## config.mk

```make
export PLATFORM = ihp-sg13g2
export DESIGN_NAME = fp_mult_pipe
export DESIGN_NICKNAME = d
export VERILOG_FILES = /design/src/rtl/fp_mult_pipe_pkg.sv /design/src/rtl/fp_mult_pipe_norm_round.sv /design/src/rtl/fp_mult_pipe.sv
export SDC_FILE = /design/constraint.sdc
export NUM_CORES = 2
export LEC_CHECK = 0
export ABC_AREA = 1
export BUFFER_PORTS_ARGS = -buffer_cell sg13g2_buf_2
export CAP_MARGIN = 5
export CORE_MARGIN = 24
export CORE_UTILIZATION = 67
export CTS_CLUSTER_DIAMETER = 40
export CTS_CLUSTER_SIZE = 8
export DETAILED_ROUTE_END_ITERATION = 10
export GPL_TIMING_DRIVEN = 0
export PLACE_DENSITY = 0.95
export SETUP_SLACK_MARGIN = 0.15
export SYNTH_ARGS = -nofsm -noshare
export SYNTH_HDL_FRONTEND = slang
export SYNTH_HIERARCHICAL = 1
export SYNTH_SLANG_ARGS = --single-unit
```

## constraint.sdc

```tcl
create_clock -name clk -period 4.7 [get_ports clk]
set_clock_uncertainty 0.05 [all_clocks]
set_input_delay 0.235 -clock clk [delete_from_list [all_inputs] [get_ports clk]]
set_output_delay 0.235 -clock clk [all_outputs]
set_load 0.05 [all_outputs]
```

## src/rtl/fp_mult_pipe_pkg.sv

```systemverilog
// Shared definitions for the pipelined floating-point multiplier:
// operand classes, flag bit positions and width-generic helpers.
package fp_mult_pipe_pkg;

  typedef enum logic [1:0] {
    CLS_ZERO = 2'd0,
    CLS_INF  = 2'd1,
    CLS_NAN  = 2'd2,
    CLS_NORM = 2'd3
  } fp_class_e;

  localparam int unsigned FLAG_INVALID   = 2;
  localparam int unsigned FLAG_OVERFLOW  = 1;
  localparam int unsigned FLAG_UNDERFLOW = 0;

  function automatic int unsigned fp_bias(input int unsigned exp_w);
    return (1 << (exp_w - 1)) - 1;
  endfunction

  // Denormals (exp == 0, frac != 0) deliberately classify as zero (flush-to-zero).
  function automatic fp_class_e fp_classify(input logic exp_zero,
                                            input logic exp_ones,
                                            input logic frac_zero);
    if (exp_zero) return CLS_ZERO;
    if (exp_ones) return frac_zero ? CLS_INF : CLS_NAN;
    return CLS_NORM;
  endfunction

endpackage

```

## src/rtl/fp_mult_pipe_norm_round.sv

```systemverilog
// Combinational normalise plus round-to-nearest-even of the raw mantissa
// product; a rounding carry-out renormalises into the exponent.
module fp_norm_round #(
  parameter int unsigned EXP_W = 8,
  parameter int unsigned MAN_W = 23
) (
  input  logic [2*(MAN_W+1)-1:0] prod,
  input  logic signed [EXP_W+1:0] esum_in,
  output logic [MAN_W-1:0]        frac,
  output logic signed [EXP_W+1:0] esum_out
);

  localparam int unsigned PW = 2 * (MAN_W + 1);
  localparam int unsigned EW = EXP_W + 2;

  logic [PW-2:0]          norm;
  logic signed [EW-1:0]   esum_n;
  logic                   lsb;
  logic                   guard;
  logic                   sticky;
  logic [MAN_W:0]         rounded;

  always_comb begin
    // The leading one sits at PW-1 or PW-2; drop it after aligning to PW-1.
    norm     = prod[PW-1] ? prod[PW-2:0] : {prod[PW-3:0], 1'b0};
    esum_n   = prod[PW-1] ? esum_in + EW'(1) : esum_in;
    lsb      = norm[MAN_W+1];
    guard    = norm[MAN_W];
    sticky   = |norm[MAN_W-1:0];
    rounded  = {1'b0, norm[PW-2 -: MAN_W]} + (MAN_W+1)'(guard & (sticky | lsb));
    frac     = rounded[MAN_W-1:0];
    esum_out = esum_n + EW'(rounded[MAN_W]);
  end

endmodule

```

## src/rtl/fp_mult_pipe.sv

```systemverilog
// Three-stage pipelined floating-point multiplier with valid/ready flow
// control: classify/multiply, normalise/round, special-case pack.
module fp_mult_pipe
  import fp_mult_pipe_pkg::*;
#(
  parameter int unsigned EXP_W = 8,
  parameter int unsigned MAN_W = 23
) (
  input  logic                   clk,
  input  logic                   rst_n,
  input  logic                   in_valid,
  output logic                   in_ready,
  input  logic [EXP_W+MAN_W:0]   A,
  input  logic [EXP_W+MAN_W:0]   B,
  output logic                   out_valid,
  input  logic                   out_ready,
  output logic [EXP_W+MAN_W:0]   result,
  output logic [2:0]             flags
);

  localparam int unsigned XLEN = 1 + EXP_W + MAN_W;
  localparam int unsigned PW   = 2 * (MAN_W + 1);
  localparam int unsigned EW   = EXP_W + 2;
  localparam int unsigned BIAS = fp_bias(EXP_W);

  localparam logic signed [EW-1:0] ESUM_MAX = EW'((1 << EXP_W) - 1);
  localparam logic signed [EW-1:0] ESUM_ONE = EW'(1);
  localparam logic [XLEN-1:0]      QNAN     = {1'b0, {EXP_W{1'b1}}, 1'b1, {(MAN_W-1){1'b0}}};

  logic adv;

  logic [EXP_W-1:0]     exp_a, exp_b;
  logic [MAN_W-1:0]     frac_a, frac_b;
  fp_class_e            cls_a_c, cls_b_c;
  logic signed [EW-1:0] esum_c;
  logic [PW-1:0]        prod_c;

  logic                 s1_valid, s1_sign;
  logic signed [EW-1:0] s1_esum;
  logic [PW-1:0]        s1_prod;
  fp_class_e            s1_cls_a, s1_cls_b;

  logic [MAN_W-1:0]     nr_frac;
  logic signed [EW-1:0] nr_esum;

  logic                 s2_valid, s2_sign;
  logic signed [EW-1:0] s2_esum;
  logic [MAN_W-1:0]     s2_frac;
  fp_class_e            s2_cls_a, s2_cls_b;

  logic [XLEN-1:0]      pack_res;
  logic [2:0]           pack_flags;

  assign adv      = !out_valid || out_ready;
  assign in_ready = adv;

  always_comb begin
    exp_a   = A[XLEN-2 -: EXP_W];
    exp_b   = B[XLEN-2 -: EXP_W];
    frac_a  = A[MAN_W-1:0];
    frac_b  = B[MAN_W-1:0];
    cls_a_c = fp_classify(exp_a == '0, exp_a == '1, frac_a == '0);
    cls_b_c = fp_classify(exp_b == '0, exp_b == '1, frac_b == '0);
    esum_c  = EW'(exp_a) + EW'(exp_b) - EW'(BIAS);
    prod_c  = PW'({1'b1, frac_a}) * PW'({1'b1, frac_b});
  end

  fp_norm_round #(
    .EXP_W(EXP_W),
    .MAN_W(MAN_W)
  ) u_norm_round (
    .prod    (s1_prod),
    .esum_in (s1_esum),
    .frac    (nr_frac),
    .esum_out(nr_esum)
  );

  always_comb begin
    pack_res   = {s2_sign, s2_esum[EXP_W-1:0], s2_frac};
    pack_flags = '0;
    if (s2_cls_a == CLS_NAN || s2_cls_b == CLS_NAN ||
        (s2_cls_a == CLS_INF && s2_cls_b == CLS_ZERO) ||
        (s2_cls_a == CLS_ZERO && s2_cls_b == CLS_INF)) begin
      pack_res                 = QNAN;
      pack_flags[FLAG_INVALID] = 1'b1;
    end else if (s2_cls_a == CLS_INF || s2_cls_b == CLS_INF) begin
      pack_res = {s2_sign, {EXP_W{1'b1}}, {MAN_W{1'b0}}};
    end else if (s2_cls_a == CLS_ZERO || s2_cls_b == CLS_ZERO) begin
      pack_res = {s2_sign, {(XLEN-1){1'b0}}};
    end else if (s2_esum >= ESUM_MAX) begin
      pack_res                  = {s2_sign, {EXP_W{1'b1}}, {MAN_W{1'b0}}};
      pack_flags[FLAG_OVERFLOW] = 1'b1;
    end else if (s2_esum < ESUM_ONE) begin
      pack_res                   = {s2_sign, {(XLEN-1){1'b0}}};
      pack_flags[FLAG_UNDERFLOW] = 1'b1;
    end
  end

  always_ff @(posedge clk) begin
    if (!rst_n) begin
      s1_valid  <= 1'b0;
      s1_sign   <= 1'b0;
      s1_esum   <= '0;
      s1_prod   <= '0;
      s1_cls_a  <= CLS_ZERO;
      s1_cls_b  <= CLS_ZERO;
      s2_valid  <= 1'b0;
      s2_sign   <= 1'b0;
      s2_esum   <= '0;
      s2_frac   <= '0;
      s2_cls_a  <= CLS_ZERO;
      s2_cls_b  <= CLS_ZERO;
      out_valid <= 1'b0;
      result    <= '0;
      flags     <= '0;
    end else if (adv) begin
      s1_valid  <= in_valid;
      s1_sign   <= A[XLEN-1] ^ B[XLEN-1];
      s1_esum   <= esum_c;
      s1_prod   <= prod_c;
      s1_cls_a  <= cls_a_c;
      s1_cls_b  <= cls_b_c;
      s2_valid  <= s1_valid;
      s2_sign   <= s1_sign;
      s2_esum   <= nr_esum;
      s2_frac   <= nr_frac;
      s2_cls_a  <= s1_cls_a;
      s2_cls_b  <= s1_cls_b;
      out_valid <= s2_valid;
      // Bubbles leave the last result on the output rather than packing junk.
      if (s2_valid) begin
        result <= pack_res;
        flags  <= pack_flags;
      end
    end
  end

endmodule

```

Word-level counts from Yosys, hierarchy flattened
Index checks and enable logic that the tools add are counted.
{"block": "totals", "reg_bits": 139, "romBits": 0, "in_bits": 68, "word_cells": 79, "mem_count": 0, "mem_bits_rw": 0, "latch_bits": 0, "output_inout_bits": 37}
{"block": "op_classes", "shifts": 0, "div_mod_pow": 0, "n_bitwise": 3, "reduce_logical": 17, "mul": 1, "mux": 30, "magnitude_cmp": 2, "n_eq_ne": 6, "n_addsub": 5}
{"operator": "31-bit 2-to-1 mux", "n": 4}
{"operator": "24-bit by 24-bit multiplier with 48-bit output", "n": 1}
{"operator": "47-bit 2-to-1 mux", "n": 1}
{"operator": "23-bit logical NOT", "n": 2}
{"operator": "32-bit 2-to-1 mux", "n": 1}
{"operator": "2-bit 2-to-1 mux", "n": 13}
{"operator": "23-bit by 24-bit adder with 24-bit output", "n": 1}
{"operator": "1-bit by 24-bit AND with 24-bit output", "n": 1}
{"operator": "23-bit OR reduction", "n": 1}
{"operator": "8-bit == test (second input constant)", "n": 2}
{"operator": "8-bit logical NOT", "n": 2}
{"operator": "10-bit by 1-bit adder with 10-bit output", "n": 1}
{"operator": "10-bit by 2-bit adder with 10-bit output (second input constant)", "n": 1}
{"operator": "10-bit by 9-bit greater-or-equal comparator with 1-bit output (second input constant)", "n": 1}
{"operator": "10-bit by 2-bit < comparator with 1-bit output (second input constant)", "n": 1}
{"operator": "1-bit 2-to-1 mux", "n": 10}
{"operator": "10-bit 2-to-1 mux", "n": 1}
{"operator": "9-bit by 7-bit subtractor with 10-bit output (second input constant)", "n": 1}
{"operator": "8-bit by 8-bit adder with 9-bit output", "n": 1}
{"operator": "1-bit logical OR", "n": 6}
{"operator": "2-bit by 1-bit == test with 1-bit output (second input constant)", "n": 2}
{"operator": "2-bit == test (second input constant)", "n": 2}
{"operator": "2-bit logical NOT", "n": 2}
{"operator": "1-bit logical AND", "n": 2}
{"operator": "other kinds (4)", "n": 4}

Depth between registers and ports, before layout
{"block": "depth", "word_depth": 6, "depth_mapped": 61, "mapped_depth_nobuf": 59}

Modules after synthesis
Netlist, hierarchy kept.
{"mod": "fp_mult_pipe", "area_each_um2": 50755.8, "instances": 1, "cells_per_inst": 4662, "seq_area_each_um2": 6809.4}
{"mod": "fp_norm_round", "area_each_um2": 1801.7, "instances": 1, "cells_per_inst": 192, "seq_area_each_um2": 0.0}

Worst setup path after synthesis
Ideal clock, no wire load.
{"block": "synth_timing", "kind": "input to register", "startpoint": "in A[1]", "endpoint": "reg s1_prod[43]", "required_ps": 4525, "arrival_ps": 3606, "cell_stages": 37, "setup_time_ps": 125, "path_buffers": 3, "setup_slack_ps": 919, "path_cell_list": "buf_8 > buf_8 > buf_8 > nand2_2 > xor2_1 > o21ai_1 > xor2_1 > xor2_1 > xor2_1 > xor2_1 > xor2_1 > xor2_1 > xor2_1 > xor2_1 > xor2_1 > xor2_1 > xor2_1 > xnor2_1 > nor2_1 > nand2b_2 > nor2_1 > nand2_2 > nand2_2 > nand2_2 > nand2_2 > nand2_2 > nand2_2 > nand3_1 > nand2_2 > nand2_2 > nand2_2 > nand2_2 > nand2_2 > nand2_2 > nand2_2 > xor2_1 > a21oi_2"}
{"block": "synth_between", "elab_chain_len": 1}
{"item": "start: declaration", "line_no": "fp_mult_pipe.sv:13", "text": "input logic [EXP_W+MAN_W:0] A,"}
{"item": "24-bit by 24-bit multiplier with 48-bit output", "line_no": "fp_mult_pipe.sv:65", "text": "prod_c = PW'({1'b1, frac_a}) * PW'({1'b1, frac_b});"}
{"item": "end signal: assignment", "line_no": "fp_mult_pipe.sv:120", "text": "s1_prod <= prod_c;"}
{"item": "end: declaration", "line_no": "fp_mult_pipe.sv:40", "text": "logic [PW-1:0] s1_prod;"}
Every way passes these cells.
A chain may end at the register's enable or synchronous reset.

Final worst setup path
{"block": "layout_timing", "startpoint": "in B[5]", "endpoint": "reg s1_prod[43]"}
{"block": "layout_between", "elab_chain_len": 1}
{"item": "start: declaration", "line_no": "fp_mult_pipe.sv:14", "text": "input logic [EXP_W+MAN_W:0] B,"}
{"item": "24-bit by 24-bit multiplier with 48-bit output", "line_no": "fp_mult_pipe.sv:65"}
Every way passes these cells.

==> results.tsv <==
stage	metric	value	unit
synthesis	ys flop type	dfrbpq_1	
finish	final core occ	0.751	
synthesis	post-synthesis cell type count	36	
placement	dpl cell area	0.0550	mm2
finish	nets	5362	
die	die footprint	0.108	mm2
drt	DR iter-0 viols	2934	
sta	Final Slew Violations	0	
setup_path	endpoint class of the critical path	flip-flop	
die	I/O pin total	105	
setup_path	crit path max-delay cell type	xor2_1	
setup_path	Critical Path RT	4.81	ns
drt	via count	32500	
clocking	Hold Buf Count CTS	0	
sta	Final Cycle Share	0.936	
global_routing	first-pass GRT wire length	188000	um
synthesis	top cell type's share of synthesized area	0.143	
setup_path	crit-path most repeated cell	nand2_2	
setup_path	worst reg2reg path endpoint	s2_esum[9]	
placement	HPWL Detailed	98500	um
drt	wire length per cell	23.2	um
clocking	CTS Buffer Depth	3	
setup_path	Max FO, Critical Path	8	
placement	number of port buffers	41	
clocking	Num Clock Sinks	139	
sta	setup tns final	0	ns
die	Die Span X	328	um
clocking	cts bufs inserted	49	
clocking	Clock transition at path regs	0.02	ns
drt	total length of routed wires	123000	um
clocking	CTS tree	done	
sta	Final min period	4.40	ns
setup_path	critical path startpoint	B[5]	
finish	n_diodes	0	
setup_path	Worst path max stage delay	0.21	ns
sta	max-fanout violation count	1	
finish	cell area after layout	0.0580	mm2
synthesis	mapped cell area	0.0526	mm2
die	Core Area	0.0772	mm2
min_path	hold_sp	B[31]	
global_routing	initial antenna violation count	0	
drt	antenna-violating nets left	0	
global_routing	GR Util All Layers	0.143	
finish	layout cell share with drive strength beyond 1	0.0849	
clocking	H-tree depth	5	
global_routing	largest net degree at the start of global routing	17	
outcome	status	finished, violations left	
sta	Peak Freq	227	MHz
drt	DR vias/cell	6.12	
synthesis	Syn Inst Count	4854	
global_routing	grt total ovfl	0	
setup_path	flop-to-flop setup slack	0.75	ns
min_path	HP Class	in -> reg	
sta	Worst slew margin	0.836	
sta	Fin. Hold Viols	0	
placement	Routability Congestion	0.498	
setup_path	Critical Path Start Type	input port	
finish	fillers	3469	
synthesis	syn avg cell area	10.8	um2
clocking	Root Driver	buf_16	
drt	# DRC	0	
synthesis	Area contributors post-synth	xor2_1 (14%), xnor2_1 (14%), dfrbpq_1 (13%)	
sta	RSZ-0062 raised after global routing	true	
setup_path	Worst R2R Path Depth	20	
finish	area delta synth->final	10.4	%
die	Core Rows	73	
outcome	failing checks	fanout limit	
synthesis	#FFs+latches synth	139	
sta	Setup Viol. Count Final	0	
die	starting density of the core	0.681	
global_routing	number of global-route vias before repair	29500	
die	Die Ht	328	um
die	Tap Cells	0	
sta	Worst-Margin Slew	0.412	ns
drt	DRT Pass-1 Iters	5	
setup_path	origin of the critical flop-to-flop path	s1_prod[47]	
synthesis	YS warnings	4	
synthesis	sequential-to-total area share from yosys stat	0.130	
job	MaxCap Viol Count	0	
min_path	WHS Endpoint	s1_sign	
min_path	hold path depth	3	
synthesis	top cell type by total area after synthesis	xor2_1	
clocking	Clock Latency Late Sink	0.29	ns
setup_path	WS Path Type	in -> reg	
setup_path	crit path DAT	4.50	ns
## area by class of cell
| cell class | count | area, um2 | share of cell area |
|---|---|---|---|
| clock buffers | 49 | 2220 | 0.0383 |
| clock inverters | 11 | 59.9 | 0.00103 |
| inverters | 593 | 3250 | 0.0560 |
| flip-flops and latches | 139 | 6810 | 0.117 |
| tie cells | 139 | 1010 | 0.0174 |
| multi-input cells | 3892 | 39500 | 0.681 |
| plain buffers | 229 | 3010 | 0.0520 |
| repair buffers | 251 | 2130 | 0.0367 |
## stage by stage
step	cells	worst slack, ns	hold slack (ns)
4_1_cts	5238	0.151	0.143
6_report	5303	0.302	0.168
3_5_place_dp	5178	-0.218	0.232
2_1_floorplan	4992	0.919	0.216
3_3_place_gp	5033	0.482	0.227
5_1_grt	5303	-0.0192	0.146
## cells in the final DEF (no fill, tap or decap), types with 129 or more instances in the layout
| master | count |
|---|---|
| nand2_1 | 902 |
| inv_1 | 594 |
| xor2_1 | 516 |
| xnor2_1 | 493 |
| a21oi_1 | 424 |
| nor2_1 | 357 |
| o21ai_1 | 284 |
| buf_1 | 256 |
| nand2b_1 | 146 |
| dfrbpq_1 | 139 |
| tiehi | 139 |
| and2_1 | 133 |
| buf_2 | 132 |
| nand3_1 | 131 |
| nand2_2 | 129 |
## flip-flops by register name, summed over array words and instances, names as in the netlist
register,flops
s1_prod,48
result,32
s2_frac,23
s1_esum,10
s2_esum,10
flags,3
s1_cls_a,2
s1_cls_b,2
s2_cls_a,2
s2_cls_b,2
out_valid,1
s1_sign,1
s1_valid,1
s2_sign,1
s2_valid,1
## repair_timing
item,in CTS,in global routing
setup endpoints to repair,5,18
pin swaps,0,88
gates resized for setup,4,75
setup buffers,0,65
## worst max-delay path by stage
stage	to
2_1_floorplan	s1_prod[43]
3_3_place_gp	s1_prod[43]
3_5_place_dp	s1_prod[43]
4_1_cts	s1_prod[43]
5_1_grt	s1_prod[43]
6_report	s1_prod[43]
## layer usage
metal / vias up / track usage / routed length (um)
Metal4: 56 / 0.0199 / 16100
Metal5: - / 0.000191 / 682
Metal3: 2182 / 0.206 / 47800
Metal1: 15900 / - / -
Metal2: 14300 / 0.364 / 58700
## critical path: cells and delay by family
family / cells / cell delay, ns
buffers and inverters: 6 / 0.66
and+or+nand+nor: 22 / 1.41
AOI/OAI and AO/OA: 2 / 0.23
xor gates and xnor gates: 12 / 1.99
## logic make-up (layout without fill, tap and decap cells)
kind of cell | Yosys count | in the layout | share of synthesized area
simple gates | 2000 | 2000 | 0.309
xor+xnor | 1009 | 1009 | 0.279
compound gates | 881 | 881 | 0.162
buf+inv | 822 | 1133 | 0.119
flops | 139 | 139 | 0.130
mux | 2 | 2 | 0.000690
other cells | 1 | 139 | 0.000138
## synth_stat cells, types with 12 or more instances
master and instances:
a22oi_1 54, inv_1 583, nor4_1 16, and2_1 133
buf_16 12, buf_8 36, buf_1 95, dfrbpq_1 139
nor2b_1 120, nor2_1 360, nand2_2 126, nand3_1 131
buf_4 26, nand2b_1 146, nor2_2 13, a21o_1 109
a21oi_1 424, nand2_1 905, xor2_1 516, buf_2 60
o21ai_1 284, xnor2_1 493
Power is not shown: default switching activity piles up to over one toggle a cycle in this logic, so the estimate is an artifact.
